[src/rtl/alu_sequencer_if.sv]
// Bus bundle between the ALU sequencer and its FIFO_IN, ALU and FIFO_OUT neighbours.
`timescale 1ns/1ps
interface alu_sequencer_if #(
  parameter int OPERATION_SIZE = 2,
  parameter int DATA_SIZE      = 12,
  parameter int FIFO_OUT_WIDTH = 25
);
  logic                                  empty_in;
  logic [OPERATION_SIZE+2*DATA_SIZE-1:0] fifo_in_data;
  logic                                  r_en_in;
  logic                                  alu_start;
  logic [OPERATION_SIZE-1:0]             alu_op;
  logic [DATA_SIZE-1:0]                  alu_a;
  logic [DATA_SIZE-1:0]                  alu_b;
  logic                                  alu_done;
  logic [2*DATA_SIZE-1:0]                alu_result;
  logic                                  alu_ovf;
  logic                                  full_out;
  logic                                  w_en_out;
  logic [FIFO_OUT_WIDTH-1:0]             fifo_out_data;

  modport master (
    input  empty_in, fifo_in_data, alu_done, alu_result, alu_ovf, full_out,
    output r_en_in, alu_start, alu_op, alu_a, alu_b, w_en_out, fifo_out_data
  );

  modport slave (
    output empty_in, fifo_in_data, alu_done, alu_result, alu_ovf, full_out,
    input  r_en_in, alu_start, alu_op, alu_a, alu_b, w_en_out, fifo_out_data
  );
endinterface

[src/rtl/alu_sequencer.sv]
// Pops one {op, data0, data1} entry, runs the ALU under a watchdog and pushes
// an {err, result} word to FIFO_OUT, counting completed operations.
`timescale 1ns/1ps
module alu_sequencer #(
  parameter int OPERATION_SIZE = 2,
  parameter int DATA_SIZE      = 12,
  parameter int FIFO_OUT_WIDTH = 25,
  parameter int TIMEOUT_CYCLES = 16,
  parameter int COUNT_WIDTH    = 8
) (
  input  logic                   clk,
  input  logic                   rst_n,
  input  logic                   enable,
  alu_sequencer_if.master        bus,
  output logic                   busy,
  output logic [COUNT_WIDTH-1:0] op_count
);
  localparam int IN_W  = OPERATION_SIZE + 2 * DATA_SIZE;
  localparam int RES_W = 2 * DATA_SIZE;
  localparam int TO_W  = $clog2(TIMEOUT_CYCLES);
  localparam logic [TO_W-1:0] TO_LAST = TO_W'(TIMEOUT_CYCLES - 1);

  typedef enum logic [2:0] {S_IDLE, S_LATCH, S_EXEC, S_WAIT, S_PUSH} state_t;

  function automatic logic op_legal(input logic [OPERATION_SIZE-1:0] op);
    return (op == OPERATION_SIZE'(1)) || (op == OPERATION_SIZE'(2));
  endfunction

  state_t                      state_q, state_d;
  logic [TO_W-1:0]             to_cnt_q;
  logic [FIFO_OUT_WIDTH-1:0]   res_q, res_d;
  logic [OPERATION_SIZE-1:0]   op_q;
  logic [DATA_SIZE-1:0]        a_q, b_q;
  logic [COUNT_WIDTH-1:0]      count_q;
  logic                        busy_q;
  logic                        r_en, start, w_en, load_op, load_res;
  logic [OPERATION_SIZE-1:0]   in_op;
  logic [DATA_SIZE-1:0]        in_a, in_b;

  assign in_op = bus.fifo_in_data[IN_W-1 -: OPERATION_SIZE];
  assign in_a  = bus.fifo_in_data[RES_W-1 -: DATA_SIZE];
  assign in_b  = bus.fifo_in_data[DATA_SIZE-1:0];

  always_comb begin
    state_d  = state_q;
    r_en     = 1'b0;
    start    = 1'b0;
    w_en     = 1'b0;
    load_op  = 1'b0;
    load_res = 1'b0;
    res_d    = '0;
    case (state_q)
      S_IDLE: begin
        if (enable && !bus.empty_in) begin
          r_en    = 1'b1;
          state_d = S_LATCH;
        end
      end
      S_LATCH: begin
        load_op = 1'b1;
        if (op_legal(in_op)) begin
          state_d = S_EXEC;
        end else begin
          load_res = 1'b1;
          res_d    = FIFO_OUT_WIDTH'({1'b1, {RES_W{1'b0}}});
          state_d  = S_PUSH;
        end
      end
      S_EXEC: begin
        start   = 1'b1;
        state_d = S_WAIT;
      end
      S_WAIT: begin
        // A done arriving on the last watchdog cycle still takes priority.
        if (bus.alu_done) begin
          load_res = 1'b1;
          res_d    = FIFO_OUT_WIDTH'({bus.alu_ovf, bus.alu_result});
          state_d  = S_PUSH;
        end else if (to_cnt_q == TO_LAST) begin
          load_res = 1'b1;
          res_d    = FIFO_OUT_WIDTH'({1'b1, {RES_W{1'b0}}});
          state_d  = S_PUSH;
        end
      end
      S_PUSH: begin
        if (!bus.full_out) begin
          w_en    = 1'b1;
          state_d = S_IDLE;
        end
      end
      default: state_d = S_IDLE;
    endcase
  end

  always_ff @(posedge clk or negedge rst_n) begin
    if (!rst_n) begin
      state_q  <= S_IDLE;
      to_cnt_q <= '0;
      res_q    <= '0;
      op_q     <= '0;
      a_q      <= '0;
      b_q      <= '0;
      count_q  <= '0;
      busy_q   <= 1'b0;
    end else begin
      state_q <= state_d;
      busy_q  <= (state_d != S_IDLE);
      if (load_op) begin
        op_q <= in_op;
        a_q  <= in_a;
        b_q  <= in_b;
      end
      if (load_res) res_q <= res_d;
      if (state_q == S_EXEC) begin
        to_cnt_q <= '0;
      end else if (state_q == S_WAIT && !bus.alu_done) begin
        to_cnt_q <= to_cnt_q + TO_W'(1);
      end
      if (w_en) count_q <= count_q + COUNT_WIDTH'(1);
    end
  end

  // The read pulse is held off while reset is asserted so every output reads 0.
  assign bus.r_en_in       = r_en & rst_n;
  assign bus.alu_start     = start;
  assign bus.alu_op        = op_q;
  assign bus.alu_a         = a_q;
  assign bus.alu_b         = b_q;
  assign bus.w_en_out      = w_en;
  assign bus.fifo_out_data = res_q;
  assign busy              = busy_q;
  assign op_count          = count_q;
endmodule

[src/flat_wrapper.sv]
// flat-port wrapper written by rule: the top's interface ports become plain ports
module alu_sequencer_flat 
#(
  parameter int OPERATION_SIZE = 2,
  parameter int DATA_SIZE      = 12,
  parameter int FIFO_OUT_WIDTH = 25,
  parameter int TIMEOUT_CYCLES = 16,
  parameter int COUNT_WIDTH    = 8
)
  (clk, rst_n, enable, busy, op_count, bus_empty_in, bus_fifo_in_data, bus_alu_done, bus_alu_result, bus_alu_ovf, bus_full_out, bus_r_en_in, bus_alu_start, bus_alu_op, bus_alu_a, bus_alu_b, bus_w_en_out, bus_fifo_out_data);
  alu_sequencer_if #(.OPERATION_SIZE(OPERATION_SIZE), .DATA_SIZE(DATA_SIZE), .FIFO_OUT_WIDTH(FIFO_OUT_WIDTH)) bus_i ();
  input  logic clk;
  input  logic rst_n;
  input  logic enable;
  output logic busy;
  output logic [COUNT_WIDTH-1:0] op_count;
  input wire logic [$bits(bus_i.empty_in)-1:0] bus_empty_in;
  input wire logic [$bits(bus_i.fifo_in_data)-1:0] bus_fifo_in_data;
  input wire logic [$bits(bus_i.alu_done)-1:0] bus_alu_done;
  input wire logic [$bits(bus_i.alu_result)-1:0] bus_alu_result;
  input wire logic [$bits(bus_i.alu_ovf)-1:0] bus_alu_ovf;
  input wire logic [$bits(bus_i.full_out)-1:0] bus_full_out;
  output wire logic [$bits(bus_i.r_en_in)-1:0] bus_r_en_in;
  output wire logic [$bits(bus_i.alu_start)-1:0] bus_alu_start;
  output wire logic [$bits(bus_i.alu_op)-1:0] bus_alu_op;
  output wire logic [$bits(bus_i.alu_a)-1:0] bus_alu_a;
  output wire logic [$bits(bus_i.alu_b)-1:0] bus_alu_b;
  output wire logic [$bits(bus_i.w_en_out)-1:0] bus_w_en_out;
  output wire logic [$bits(bus_i.fifo_out_data)-1:0] bus_fifo_out_data;
  assign bus_i.empty_in = bus_empty_in;
  assign bus_i.fifo_in_data = bus_fifo_in_data;
  assign bus_i.alu_done = bus_alu_done;
  assign bus_i.alu_result = bus_alu_result;
  assign bus_i.alu_ovf = bus_alu_ovf;
  assign bus_i.full_out = bus_full_out;
  assign bus_r_en_in = bus_i.r_en_in;
  assign bus_alu_start = bus_i.alu_start;
  assign bus_alu_op = bus_i.alu_op;
  assign bus_alu_a = bus_i.alu_a;
  assign bus_alu_b = bus_i.alu_b;
  assign bus_w_en_out = bus_i.w_en_out;
  assign bus_fifo_out_data = bus_i.fifo_out_data;
  alu_sequencer #(.OPERATION_SIZE(OPERATION_SIZE), .DATA_SIZE(DATA_SIZE), .FIFO_OUT_WIDTH(FIFO_OUT_WIDTH), .TIMEOUT_CYCLES(TIMEOUT_CYCLES), .COUNT_WIDTH(COUNT_WIDTH)) u_core (.clk(clk), .rst_n(rst_n), .enable(enable), .bus(bus_i), .busy(busy), .op_count(op_count));
endmodule
[config.mk]
export PLATFORM = asap7
export DESIGN_NAME = alu_sequencer_flat
export DESIGN_NICKNAME = d
export VERILOG_FILES = /design/src/rtl/alu_sequencer_if.sv /design/src/rtl/alu_sequencer.sv /design/src/flat_wrapper.sv
export SDC_FILE = /design/constraint.sdc
export NUM_CORES = 1
export LEC_CHECK = 0
export ABC_AREA = 1
export BUFFER_PORTS_ARGS = -buffer_cell BUFx4_ASAP7_75t_R
export CAP_MARGIN = 20
export CELL_PAD_IN_SITES_DETAIL_PLACEMENT = 1
export CELL_PAD_IN_SITES_GLOBAL_PLACEMENT = 2
export CORE_MARGIN = 0.5
export CORE_UTILIZATION = 35
export CORNER = BC
export DETAILED_ROUTE_END_ITERATION = 12
export PLACE_DENSITY = 0.89
export SYNTH_ARGS = -nofsm -noshare
export SYNTH_HDL_FRONTEND = slang
export SYNTH_SLANG_ARGS = --single-unit
[constraint.sdc]
# times in ps, capacitances in fF
create_clock -name clk -period 375 [get_ports clk]
set_input_delay 37.5 -clock clk [delete_from_list [all_inputs] [get_ports clk]]
set_output_delay 37.5 -clock clk [all_outputs]
set_load 1 [all_outputs]
==> results of run 1 <==
[per-stage QoR]
| step | util [%] | instance area [um^2] | setup slack [ps] | cells |
|---|---|---|---|---|
| finish | 49.7 | 63.9 | 142 | 592 |
| global route | 49.7 | 63.9 | 133 | 592 |
| CTS | 49.7 | 63.9 | 142 | 592 |
| detailed placement | 48.4 | 62.2 | 142 | 577 |
| global placement | 48.4 | 62.2 | 147 | 577 |
| floorplan | - | 48.4 | 192 | 382 |
[registers in the layout (all words and copies together) (netlist names)]
name,cells
u_core.op_count,8
u_core.state_q,3
u_core.bus.alu_b,12
u_core.busy,1
u_core.bus.alu_op,2
u_core.bus.fifo_out_data,25
u_core.bus.alu_a,12
u_core.to_cnt_q,4
[final cells by class]
cell class	count	area (um^2)	area share (%)
sequential	67	25.4	39.7
clock inverter	1	0.0875	0.137
tie	67	2.93	4.59
inverter	96	4.24	6.64
clock buffer	14	1.59	2.49
multi-input combinational	142	14.9	23.3
tap	84	2.45	3.83
timing repair buffer	121	12.3	19.3
[cells by family after synthesis]
| group | after synthesis | synth area share, % |
|---|---|---|
| AOI/OAI and AO/OA | 62 | 15.7 |
| buffers and inverters | 106 | 11.4 |
| DFF | 67 | 55.8 |
| other | 1 | 0.0961 |
| and+or+nand+nor | 74 | 14.9 |
| xor gates and xnor gates | 6 | 2.11 |
[synth_stat cells]
master and instances:
AND3x1 3, BUFx6f 3, AND3x2 1, NAND3x1 1, INVx2 1, NAND2x1 12
AO22x1 1, INVx3 1, NOR2x1 45, AOI211x1 1, OAI22x1 25, OAI21x1 2
TIEHIx1 1, INVx1 94, AND2x2 9, AO21x1 29, XOR2x2 5, BUFx2 7
AOI21x1 2, NOR3x1 2, XNOR2x2 1, OA21x2 2, DFFASRHQNx1 67, NAND2x2 1
[worst max-delay path: cells and delay by family, from the launching register on]
family / cells / cell delay [ps]
AO/OA/AOI/OAI: 2 / 60
buffers and inverters: 2 / 53
flip-flops: 1 / 57
AND/OR/NAND/NOR: 2 / 43
[power groups by stage]
| stage | Clock (uW) | Combinational (uW) | Sequential (uW) |
|---|---|---|---|
| 6_report | 191 | 617 | 527 |
| 5_1_grt | 203 | 651 | 537 |
| 4_1_cts | 195 | 624 | 529 |
| 3_5_place_dp | 0 | 621 | 536 |
| 3_3_place_gp | 0 | 613 | 534 |
| 2_1_floorplan | 0 | 376 | 525 |
[worst max-delay path by stage]
stage                                               to  slack, ps
final                     u_core.bus.fifo_out_data[18]        142
after CTS                 u_core.bus.fifo_out_data[18]        142
after global routing      u_core.bus.fifo_out_data[18]        133
after global placement    u_core.bus.fifo_out_data[17]        147
after floorplan           u_core.bus.fifo_out_data[10]        192
after detailed placement  u_core.bus.fifo_out_data[18]        142
[routing by layer]
layer | vias to the layer above | wire length, um
M7 | - | 0
M6 | 0 | 0
M5 | 0 | 71
M4 | 86 | 52
M3 | 177 | 406
M2 | 1633 | 339
M1 | 1248 | -
==> summary.txt, run 1 <==
Final layout
  – Commonest cells after routing, fill and taps aside: BUFx4 (128), INVx1 (94), DFFASRHQNx1 (67), TIEHIx1 (67), NOR2x1 (45)
  – Proportion of layout cells with a drive suffix above 1: 30.9%
  – Most common cell after layout, fill and taps aside: BUFx4
  – Filler Cells Inserted: 900
  – Area growth syn-to-layout: 40.4%
  – Ant. Diodes: 0
  – Nets: 561

Timing
  – Count of final hold-check violations: 0
  – Tightest Pin Transition: 222 ps
  – Setup violators final: 0
  – Minimum clock period after layout: 233 ps
  – Setup TNS: 0 ps
  – RSZ-0062 raised after global routing: no
  – Fmax: 4290 MHz
  – Period utilisation layout: 62.1%
  – Setup Skew: 2.26 ps
  – WHS: 8.21 ps
  – Slew headroom: 30.6%
  – Slew Viols, Final: 0

Clock network
  – CTS tree: built
  – CTS root buffer: BUFx4
  – Setup Fix Bufs, Post-CTS: 0
  – CTS max path bufs: 2
  – Num CTS Buffers: 9
  – Post-CTS Resized: 0
  – Htree depth: 3
  – Clk sink count: 67
  – Hold Buf Count CTS: 0
  – Reg clk slew, reported paths: 15 ps
  – Clock Latency Late Sink: 45 ps

Setup path
  – Worst Reg2Reg Path Length in Cells: 6
  – Startpoint Class: flop
  – FF-to-FF End: u_core.bus.fifo_out_data[18]
  – Critical path arrival: 262 ps
  – FF-to-FF Start: u_core.state_q[2]
  – R2r setup slk: 142 ps
  – Slowest cell on the critical path: DFFASRHQNx1
  – CP startpoint: u_core.state_q[2]
  – Critical Path Most Common Cell: NAND2x1
  – CP Capture Type: flop
  – CP max FO: 16
  – Crit path kind: reg2reg
  – Slowest stage delay, CP: 57 ps
  – Crit-path cells: NAND2x1, INVx2, NAND2x1, OAI21x1, BUFx3, OAI22x1
  – CP Data Required Time: 404 ps

Min path
  – Hold Crit Endpoint: u_core.bus.fifo_out_data[23]
  – Hold Crit Start: bus_alu_result[23]
  – Class of the worst hold path: in2reg
  – Hold-critical path depth: 3

Placed design
  – GPL Wtd Cong: 0.518
  – Number of port buffers: 119
  – Dpl hpwl: 682 um

Yosys
  – Yosys warns: 1
  – Yosys top cell area share: 55.8%
  – Area contributors post-synth: DFFASRHQNx1 (56%), INVx1 (9.0%), NOR2x1 (8.6%)
  – Syn_area_per_cell: 0.144 um^2
  – Cells after Synth: 316
  – Number of synthesized register bits: 67
  – Synth area leader: DFFASRHQNx1
  – Sequential area share after synthesis: 55.8%
  – Unique cell type count in the Yosys netlist: 24
  – Mapped cell area: 45.5 um^2

Detailed routing
  – DRC Markers: 0
  – Routed Antenna Nets: 0
  – Drt total wl: 869 um
  – Vias: 3144
  – DR WL/cell: 1.47 um
  – Vias per cell: 5.31
  – 1st-iter DRT viols: 61
  – Drt pass-1 iters: 2

Floorplan
  – Die height: 12.4 um
  – Initial core utilization: 35.4%
  – Core area: 129 um^2
  – Chip width: 12.4 um
  – IO Count: 120
  – FP Rows: 42
  – Die area: 154 um^2

GRT
  – First-pass GRT wire length: 1.43 mm
  – GR peak layer: M2
  – M3 Usage GRT: 14.0%
  – Routing usage on M4: 2.13%
  – GRT overflow: 0
  – Pin count of the biggest net entering global routing: 69
  – M2 Use GR: 16.0%
  – Gr usage total: 7.32%
  – Number of global-route vias before repair: 3262

Power
  – Net Switching: 457 uW
  – Pwr Total: 1330 uW
  – Internal power: 878 uW
  – Clock power frac: 14.3%
  – Worst vdd ir: 4.85 mV
  – Sequential Power Share: 39.5%
  – Comb power frac: 46.2%
  – Switching share of power: 34.2%
  – P per Cell Area: 20900 mW/mm^2
  – Leak: 0.0293 uW

Job
  – Max cap viols: 0

Run status
  – Status: finished clean
No activity file was read; power rests on OpenSTA's default activity.
==> run 2: changes to the inputs <==
--- a/config.mk
+++ b/config.mk
@@ -11,10 +11,10 @@
 export CELL_PAD_IN_SITES_DETAIL_PLACEMENT = 1
 export CELL_PAD_IN_SITES_GLOBAL_PLACEMENT = 2
 export CORE_MARGIN = 0.5
-export CORE_UTILIZATION = 35
+export CORE_UTILIZATION = 29
 export CORNER = BC
 export DETAILED_ROUTE_END_ITERATION = 12
-export PLACE_DENSITY = 0.89
+export PLACE_DENSITY = 0.8
 export SYNTH_ARGS = -nofsm -noshare
 export SYNTH_HDL_FRONTEND = slang
 export SYNTH_SLANG_ARGS = --single-unit
==> constraint.sdc (replaced) <==
# times in ps, capacitances in fF
create_clock -name clk -period 210 [get_ports clk]
set_input_delay 21 -clock clk [delete_from_list [all_inputs] [get_ports clk]]
set_output_delay 21 -clock clk [all_outputs]
set_load 1 [all_outputs]
==> run 2 against run 1 <==
Highest routed layer unchanged. Clock skew up 1.1 ps. Via count up 10%. Sequential cell count unchanged. Combinational power increased by 86%.
==> summary.txt, run 2 (synthesis results as in run 1) <==
Run status
  – Status: finished clean

Job
  – Max cap viols: 0 (unchanged)

Timing
  – Setup violators final: 0 (unchanged)
  – Setup TNS: 0 ps (unchanged)
  – Minimum clock period after layout: 198 ps
  – Period utilisation layout: 94.1%
  – Slew headroom: 74.0% (+43 points)
  – Count of final hold-check violations: 0 (unchanged)
  – Tightest Pin Transition: 83.1 ps (-139 ps)
  – Fmax: 5060 MHz
  – Setup Skew: 3.41 ps (+1.15 ps)
  – Slew Viols, Final: 0 (unchanged)
  – RSZ-0062 raised after global routing: no

GRT
  – Pin count of the biggest net entering global routing: 53 (-23%)
  – Number of global-route vias before repair: 3614 (+11%)
  – Gr usage total: 7.00% (-0.32 points)
  – GRT overflow: 0 (unchanged)
  – First-pass GRT wire length: 1.61 mm (+12%)

Power
  – Net Switching: 838 uW (+84%)
  – Comb power frac: 47.1% (+0.9 points)
  – Internal power: 1590 uW (+81%)
  – Clock power frac: 14.3% (about the same)
  – Worst vdd ir: 6.01 mV (+24%)
  – Switching share of power: 34.5% (+0.27 points)
  – Leak: 0.0327 uW (+12%)
  – P per Cell Area: 35200 mW/mm^2 (+69%)
  – Sequential Power Share: 38.6% (-0.9 points)

Clock network
  – Htree depth: 3 (unchanged)
  – CTS root buffer: BUFx4
  – Clock Latency Late Sink: 47 ps (+2 ps)
  – Clk sink count: 67 (unchanged)
  – Num CTS Buffers: 9 (unchanged)
  – CTS tree: built
  – Reg clk slew, reported paths: 16 ps (about the same)
  – CTS max path bufs: 2 (unchanged)

Detailed routing
  – Routed Antenna Nets: 0 (unchanged)
  – Drt total wl: 998 um (+15%)
  – DRC Markers: 0 (unchanged)
  – Vias: 3464 (+10%)
  – 1st-iter DRT viols: 44 (-28%)
  – Drt pass-1 iters: 3 (+1)
  – DR WL/cell: 1.50 um (+2.2%)
  – Vias per cell: 5.21 (-1.9%)

Setup path
  – CP Data Required Time: 189 ps (-215 ps)
  – R2r setup slk: 19 ps (-123 ps)
  – CP max FO: 6 (-10)
  – Critical path arrival: 177 ps (-86 ps)
  – Crit path kind: reg2out
  – FF-to-FF End: u_core.bus.fifo_out_data[24]
  – Worst Reg2Reg Path Length in Cells: 7 (+1)
  – CP Capture Type: primary output
  – Startpoint Class: flop
  – FF-to-FF Start: u_core.state_q[2]

Placed design
  – Dpl hpwl: 741 um (+8.5%)
  – GPL Wtd Cong: 0.542 (+4.6%)
  – Number of port buffers: 119 (unchanged)
  – Placed inst area: 63.1 um^2 (+1.4%)

Final layout
  – FF/Latch Area: 25.4 um^2 (unchanged)
  – Proportion of layout cells with a drive suffix above 1: 38.7% (+7.8 points)
  – Filler Cells Inserted: 1010 (+12%)
  – Commonest cells after routing, fill and taps aside: BUFx4 (128), INVx1 (94), DFFASRHQNx1 (67), TIEHIx1 (67), BUFx2 (62)
  – Area taken by multi-input logic gates: 14.9 um^2 (unchanged)
  – Fin area: 69.1 um^2 (+8.1%)
  – Ant. Diodes: 0 (unchanged)
  – Nets: 625 (+11%)
  – Area growth syn-to-layout: 51.8%
  – Most common cell after layout, fill and taps aside: BUFx4
  – Max FFs per register: 25 (unchanged)

Min path
  – Hold-critical path depth: 4 (+1)
  – Hold Crit Endpoint: u_core.to_cnt_q[3]
  – Hold Crit Start: bus_alu_done
  – Class of the worst hold path: in2reg

Floorplan
  – FP Rows: 46 (+9.5%)
  – Die height: 13.5 um (+9.1%)
  – Initial core utilization: 29.4% (-6.0 points)
  – Die area: 183 um^2 (+19%)
  – Core area: 155 um^2 (+20%)
  – Chip width: 13.5 um (+9.1%)
  – IO Count: 120 (unchanged)
run 2: cell types whose count changed in the layout (fill, tap and decap cells not counted):
cell	delta
BUFx2	+60
BUFx6f	+3
BUFx8	-2
INVx3	+1
BUFx3	+3
BUFx12	+1
INVx4	-1
run 2: critical path, stage by stage (launching register included):
cell	delay, ps
DFFASRHQNx1	49
NAND2x1	22
NOR3x1	27
BUFx4	29
run 2: worst max path at each step:
stage,from,to,cells after the start
after floorplan,u_core.state_q[0],u_core.bus.fifo_out_data[10],7
after global placement,u_core.state_q[2],u_core.bus.fifo_out_data[24],7
after detailed placement,u_core.state_q[2],u_core.bus.fifo_out_data[24],7
after CTS,u_core.state_q[1],bus_w_en_out,3
after global routing,u_core.state_q[1],bus_w_en_out,3
final,u_core.state_q[1],bus_w_en_out,3
run 2: per-layer routing:
layer | up-vias | routed length [um] | share of wire, % | global-route usage, %
M1 | 1377 | - | - | -
M2 | 1823 | 366 | 37 | 14.4
M3 | 179 | 493 | 49 | 13.9
M4 | 85 | 81 | 8.1 | 3.07
M5 | 0 | 57 | 5.7 | 2.97
M6 | 0 | 0 | 0 | 0
M7 | - | 0 | 0 | 0
run 2: area by class of cell:
cell class	instances	share of cell area [%]
timing repair buffer	185	25.0
clock inverter	1	0.106
sequential	67	36.8
inverter	96	6.14
clock buffer	15	2.34
tap	92	3.88
tie	67	4.24
multi-input combinational	142	21.5
run 2: through the flow:
stage / power (uW) / worst slack [ps] / utilization (%) / std cells / hold slack [ps]
final: 2430 / 12.5 / 44.6 / 665 / 1.05
after global routing: 2530 / 5.01 / 44.6 / 665 / -0.0887
after CTS: 2450 / 11.0 / 44.2 / 657 / 0.247
after detailed placement: 2080 / 23.9 / 40.7 / 590 / 37.6
after global placement: 2060 / 25.3 / 40.7 / 590 / 37.2
after floorplan: 1610 / 26.7 / - / 382 / 4.10
run 2: power by group through the flow:
stage | Combinational (uW) | Sequential (uW) | Clock [uW]
6_report | 1150 | 939 | 347
5_1_grt | 1200 | 954 | 369
4_1_cts | 1150 | 942 | 354
3_5_place_dp | 1120 | 958 | 0
3_3_place_gp | 1110 | 953 | 0
2_1_floorplan | 671 | 937 | 0
run 2: timing repair:
item                                   4_1_cts  5_1_grt
hold buffers                                50        8
setup endpoints to repair                    1        0
setup buffers                                1        0
endpoints found under the hold margin       50        8
gates resized for setup                      0        0
==> run 3: changes to the inputs <==
--- a/config.mk
+++ b/config.mk
@@ -5,7 +5,6 @@
 export SDC_FILE = /design/constraint.sdc
 export NUM_CORES = 1
 export LEC_CHECK = 0
-export ABC_AREA = 1
 export BUFFER_PORTS_ARGS = -buffer_cell BUFx4_ASAP7_75t_R
 export CAP_MARGIN = 20
 export CELL_PAD_IN_SITES_DETAIL_PLACEMENT = 1
@@ -14,7 +13,8 @@
 export CORE_UTILIZATION = 29
 export CORNER = BC
 export DETAILED_ROUTE_END_ITERATION = 12
-export PLACE_DENSITY = 0.8
+export PLACE_DENSITY = 0.79
+export RECOVER_POWER = 100
 export SYNTH_ARGS = -nofsm -noshare
 export SYNTH_HDL_FRONTEND = slang
 export SYNTH_SLANG_ARGS = --single-unit
==> run 3 against run 2 <==
Count of clock-buffer cells in the layout decreased by 1. Synthesized cell count decreased by 10%. Clock skew decreased by 0.78 ps. Fmax decreased by 4.2%. Die area decreased by 4.0%. Sequential cell count unchanged. Utilization decreased by 0.10 points. First-iteration DRC count increased by 70%. Clock power about the same. Wire length increased by 1.6%. Combinational power about the same. Critical path type is now reg2reg. Highest routed layer unchanged.
==> summary.txt, run 3 <==
Yosys
  – Number of synthesized register bits: 67 (unchanged)
  – Cells after Synth: 284 (-10%)
  – Yosys warns: 1 (unchanged)
  – Unique cell type count in the Yosys netlist: 27 (+13%)
  – Syn_area_per_cell: 0.153 um^2 (+6.5%)
  – Complex-gate fraction of the synthesized area: 16.5% (+0.77 points)
  – Simple-Gate Fraction of Synth Area: 11.5% (-3.3 points)
  – XOR/XNOR share of the synthesized area: 2.58% (+0.46 points)
  – Async SR Flop Fraction: 100% (unchanged)
  – Synth area leader: DFFASRHQNx1
  – Post-synthesis adder-cell area fraction: 0% (unchanged)
  – Synth cell count leaders: INVx1 (70), DFFASRHQNx1 (67), NOR2x1 (28)
  – Mapped cell area: 43.6 um^2 (-4.3%)
  – Sequential area share after synthesis: 58.3% (+2.5 points)
  – Most frequent cell after synthesis: INVx1
  – Area contributors post-synth: DFFASRHQNx1 (58%), INVx1 (7.0%), AO32x1 (6.4%)
  – Largest family of logic cells by synthesized area: compound AO/OA/AOI/OAI gates
  – Most used DFF post-synth: DFFASRHQNx1
  – Yosys top cell area share: 58.3% (+2.5 points)

Min path
  – Hold-critical path depth: 3 (-1)
  – Hold Crit Start: bus_alu_result[15]
  – Class of the worst hold path: in2reg

Setup path
  – FF-to-FF End: u_core.state_q[2]
  – CP Capture Type: flop
  – CP Data Required Time: 242 ps (+53 ps)
  – Critical path capture point: u_core.state_q[2]
  – Critical path arrival: 238 ps (+62 ps)
  – Startpoint Class: flop
  – Crit path kind: reg2reg
  – FF-to-FF Start: u_core.state_q[0]
  – Worst Reg2Reg Path Length in Cells: 5 (-2)
  – CP startpoint: u_core.state_q[0]
  – CP max FO: 34 (+28)
  – R2r setup slk: 4 ps (-15 ps)

Clock network
  – Clock Latency Late Sink: 45 ps (-2 ps)
  – CTS max path bufs: 2 (unchanged)
  – Htree depth: 3 (unchanged)
  – Clk sink count: 67 (unchanged)
  – CTS root buffer: BUFx4
  – Reg clk slew, reported paths: 17 ps (about the same)
  – Num CTS Buffers: 9 (unchanged)
  – CTS tree: built

GRT
  – Number of global-route vias before repair: 3607 (-0.19%)
  – Pin count of the biggest net entering global routing: 68 (+28%)
  – First-pass GRT wire length: 1.66 mm (+3.3%)
  – GRT overflow: 0 (unchanged)
  – Gr usage total: 7.42% (+0.42 points)

Timing
  – Slew Viols, Final: 0 (unchanged)
  – Tightest Pin Transition: 233 ps (+150 ps)
  – Setup violators final: 0 (unchanged)
  – Period utilisation layout: 98.2% (+4.2 points)
  – Minimum clock period after layout: 206 ps (+8.76 ps)
  – Count of final hold-check violations: 0 (unchanged)
  – Fmax: 4850 MHz (-4.2%)
  – Slack of the critical path: 3.73 ps (-8.76 ps)
  – Slew headroom: 27.3% (-47 points)
  – Setup Skew: 2.63 ps (-0.784 ps)
  – RSZ-0062 raised after global routing: yes

Final layout
  – Area taken by multi-input logic gates: 13.4 um^2 (-10%)
  – Fin area: 66.0 um^2 (-4.5%)
  – Most common cell after layout, fill and taps aside: BUFx4
  – Commonest cells after routing, fill and taps aside: BUFx4 (128), INVx1 (71), DFFASRHQNx1 (67), TIEHIx1 (67), BUFx2 (63)
  – Area growth syn-to-layout: 51.4%
  – Ant. Diodes: 0 (unchanged)
  – Max FFs per register: 25 (unchanged)
  – Filler Cells Inserted: 966 (-4.4%)
  – Nets: 585 (-6.4%)
  – Proportion of layout cells with a drive suffix above 1: 41.0% (+2.2 points)
  – FF/Latch Area: 25.4 um^2 (unchanged)

Power
  – P per Cell Area: 36300 mW/mm^2 (+3.1%)
  – Net Switching: 783 uW (-6.6%)
  – Internal power: 1610 uW (+1.0%)
  – Sequential Power Share: 38.2% (-0.4 points)
  – Leak: 0.0312 uW (-4.5%)
  – Switching share of power: 32.7% (-1.7 points)
  – Comb power frac: 47.2% (about the same)
  – Clock power frac: 14.6% (+0.3 points)
  – Worst vdd ir: 5.52 mV (-8.2%)

Floorplan
  – FP Rows: 45 (-2.2%)
  – Chip width: 13.3 um (-2.0%)
  – Die height: 13.3 um (-2.0%)
  – Core area: 148 um^2 (-4.3%)
  – Die area: 176 um^2 (-4.0%)
  – IO Count: 120 (unchanged)
  – Initial core utilization: 29.4% (about the same)

Placed design
  – Number of port buffers: 119 (unchanged)
  – Placed inst area: 60.1 um^2 (-4.8%)
  – GPL Wtd Cong: 0.529 (-2.3%)
  – Dpl hpwl: 707 um (-4.5%)
  – DP Worst Slack: 7.17 ps (-16.7 ps)

Job
  – Max cap viols: 0 (unchanged)

Detailed routing
  – 1st-iter DRT viols: 75 (+70%)
  – DR WL/cell: 1.63 um (+8.6%)
  – Drt pass-1 iters: 2 (-1)
  – Vias per cell: 5.73 (+10%)
  – Drt total wl: 1.01 mm (+1.6%)
  – DRC Markers: 0 (unchanged)
  – Vias: 3566 (+2.9%)
  – Routed Antenna Nets: 0 (unchanged)

Run status
  – Status: finished clean
## run 3: cell types whose count changed after synthesis, sizes merged, moves of 4 or more
cell	before	now
INV	96	71
XNOR2	1	7
NAND2	13	4
AND2	9	4
AO32	0	24
OR3	0	4
BUF	10	15
OR4	0	8
NOR2	45	28
XOR2	5	0
OAI22	25	2
## run 3: timing repair
| action | in CTS | in global routing |
|---|---|---|
| hold endpoints to repair | 50 | 6 |
| hold buffers | 50 | 6 |
| setup buffers | 2 | 0 |
| endpoints found under the setup margin | 1 | 9 |
| gates resized for setup | 0 | 1 |
## run 3: worst min path at each step
stage	end	slack [ps]
6_report	u_core.bus.fifo_out_data[15]	2
5_1_grt	u_core.bus.fifo_out_data[23]	0.02
4_1_cts	u_core.bus.fifo_out_data[2]	2
3_5_place_dp	u_core.bus.fifo_out_data[24]	40
3_3_place_gp	u_core.bus.fifo_out_data[24]	40
2_1_floorplan	u_core.bus.alu_a[0]	4
## run 3: routing by layer
layer	share of wire, %	track usage, %	wire length [um]	up-vias
M2	37	15.4	372	1948
M7	0	0	0	-
M5	5.4	3.51	55	0
M4	6.2	2.10	63	85
M1	-	-	-	1340
M6	0	0	0	0
M3	52	15.3	523	193
## run 3: power groups by stage
| stage | Combinational, uW | Sequential [uW] | Clock, uW |
|---|---|---|---|
| global placement | 1080 | 931 | 0 |
| global route | 1190 | 929 | 373 |
| finish | 1130 | 914 | 350 |
| CTS | 1140 | 917 | 355 |
| detailed placement | 1100 | 935 | 0 |
| floorplan | 694 | 898 | 0 |
## run 3: stage by stage
stage	power [uW]	TNS, ps	cells	hold slack [ps]	utilization [%]
6_report	2390	0	622	2.45	44.5
3_5_place_dp	2030	0	549	40.3	40.5
4_1_cts	2410	0	616	1.77	44.3
3_3_place_gp	2010	0	549	40.0	40.5
2_1_floorplan	1590	0	350	4.10	-
5_1_grt	2490	-0.279	622	0.0235	44.5
## run 3: critical path, cell delays in order (launching register included)
cell and delay [ps]:
DFFASRHQNx1 66, INVx1 22, AND3x1 31, BUFx6f 26
AO21x1 20, OR2x2 13
## run 3: kinds of logic (layout without fill, tap and decap cells)
kind of cell	after synthesis	after routing
xor gates and xnor gates	7	7
AOI/OAI and AO/OA	68	68
buffers and inverters	86	268
and+or+nand+nor	55	55
DFF	67	67
other	1	67
## run 3: area by class of cell
type / count / share of cell area (%)
Multi-Input combinational cell: 130 / 20.3
Tap cell: 90 / 3.98
Timing Repair Buffer: 182 / 25.5
Sequential cell: 67 / 38.5
Clock inverter: 1 / 0.111
Clock buffer: 14 / 2.43
Tie cell: 67 / 4.44
Inverter: 71 / 4.71
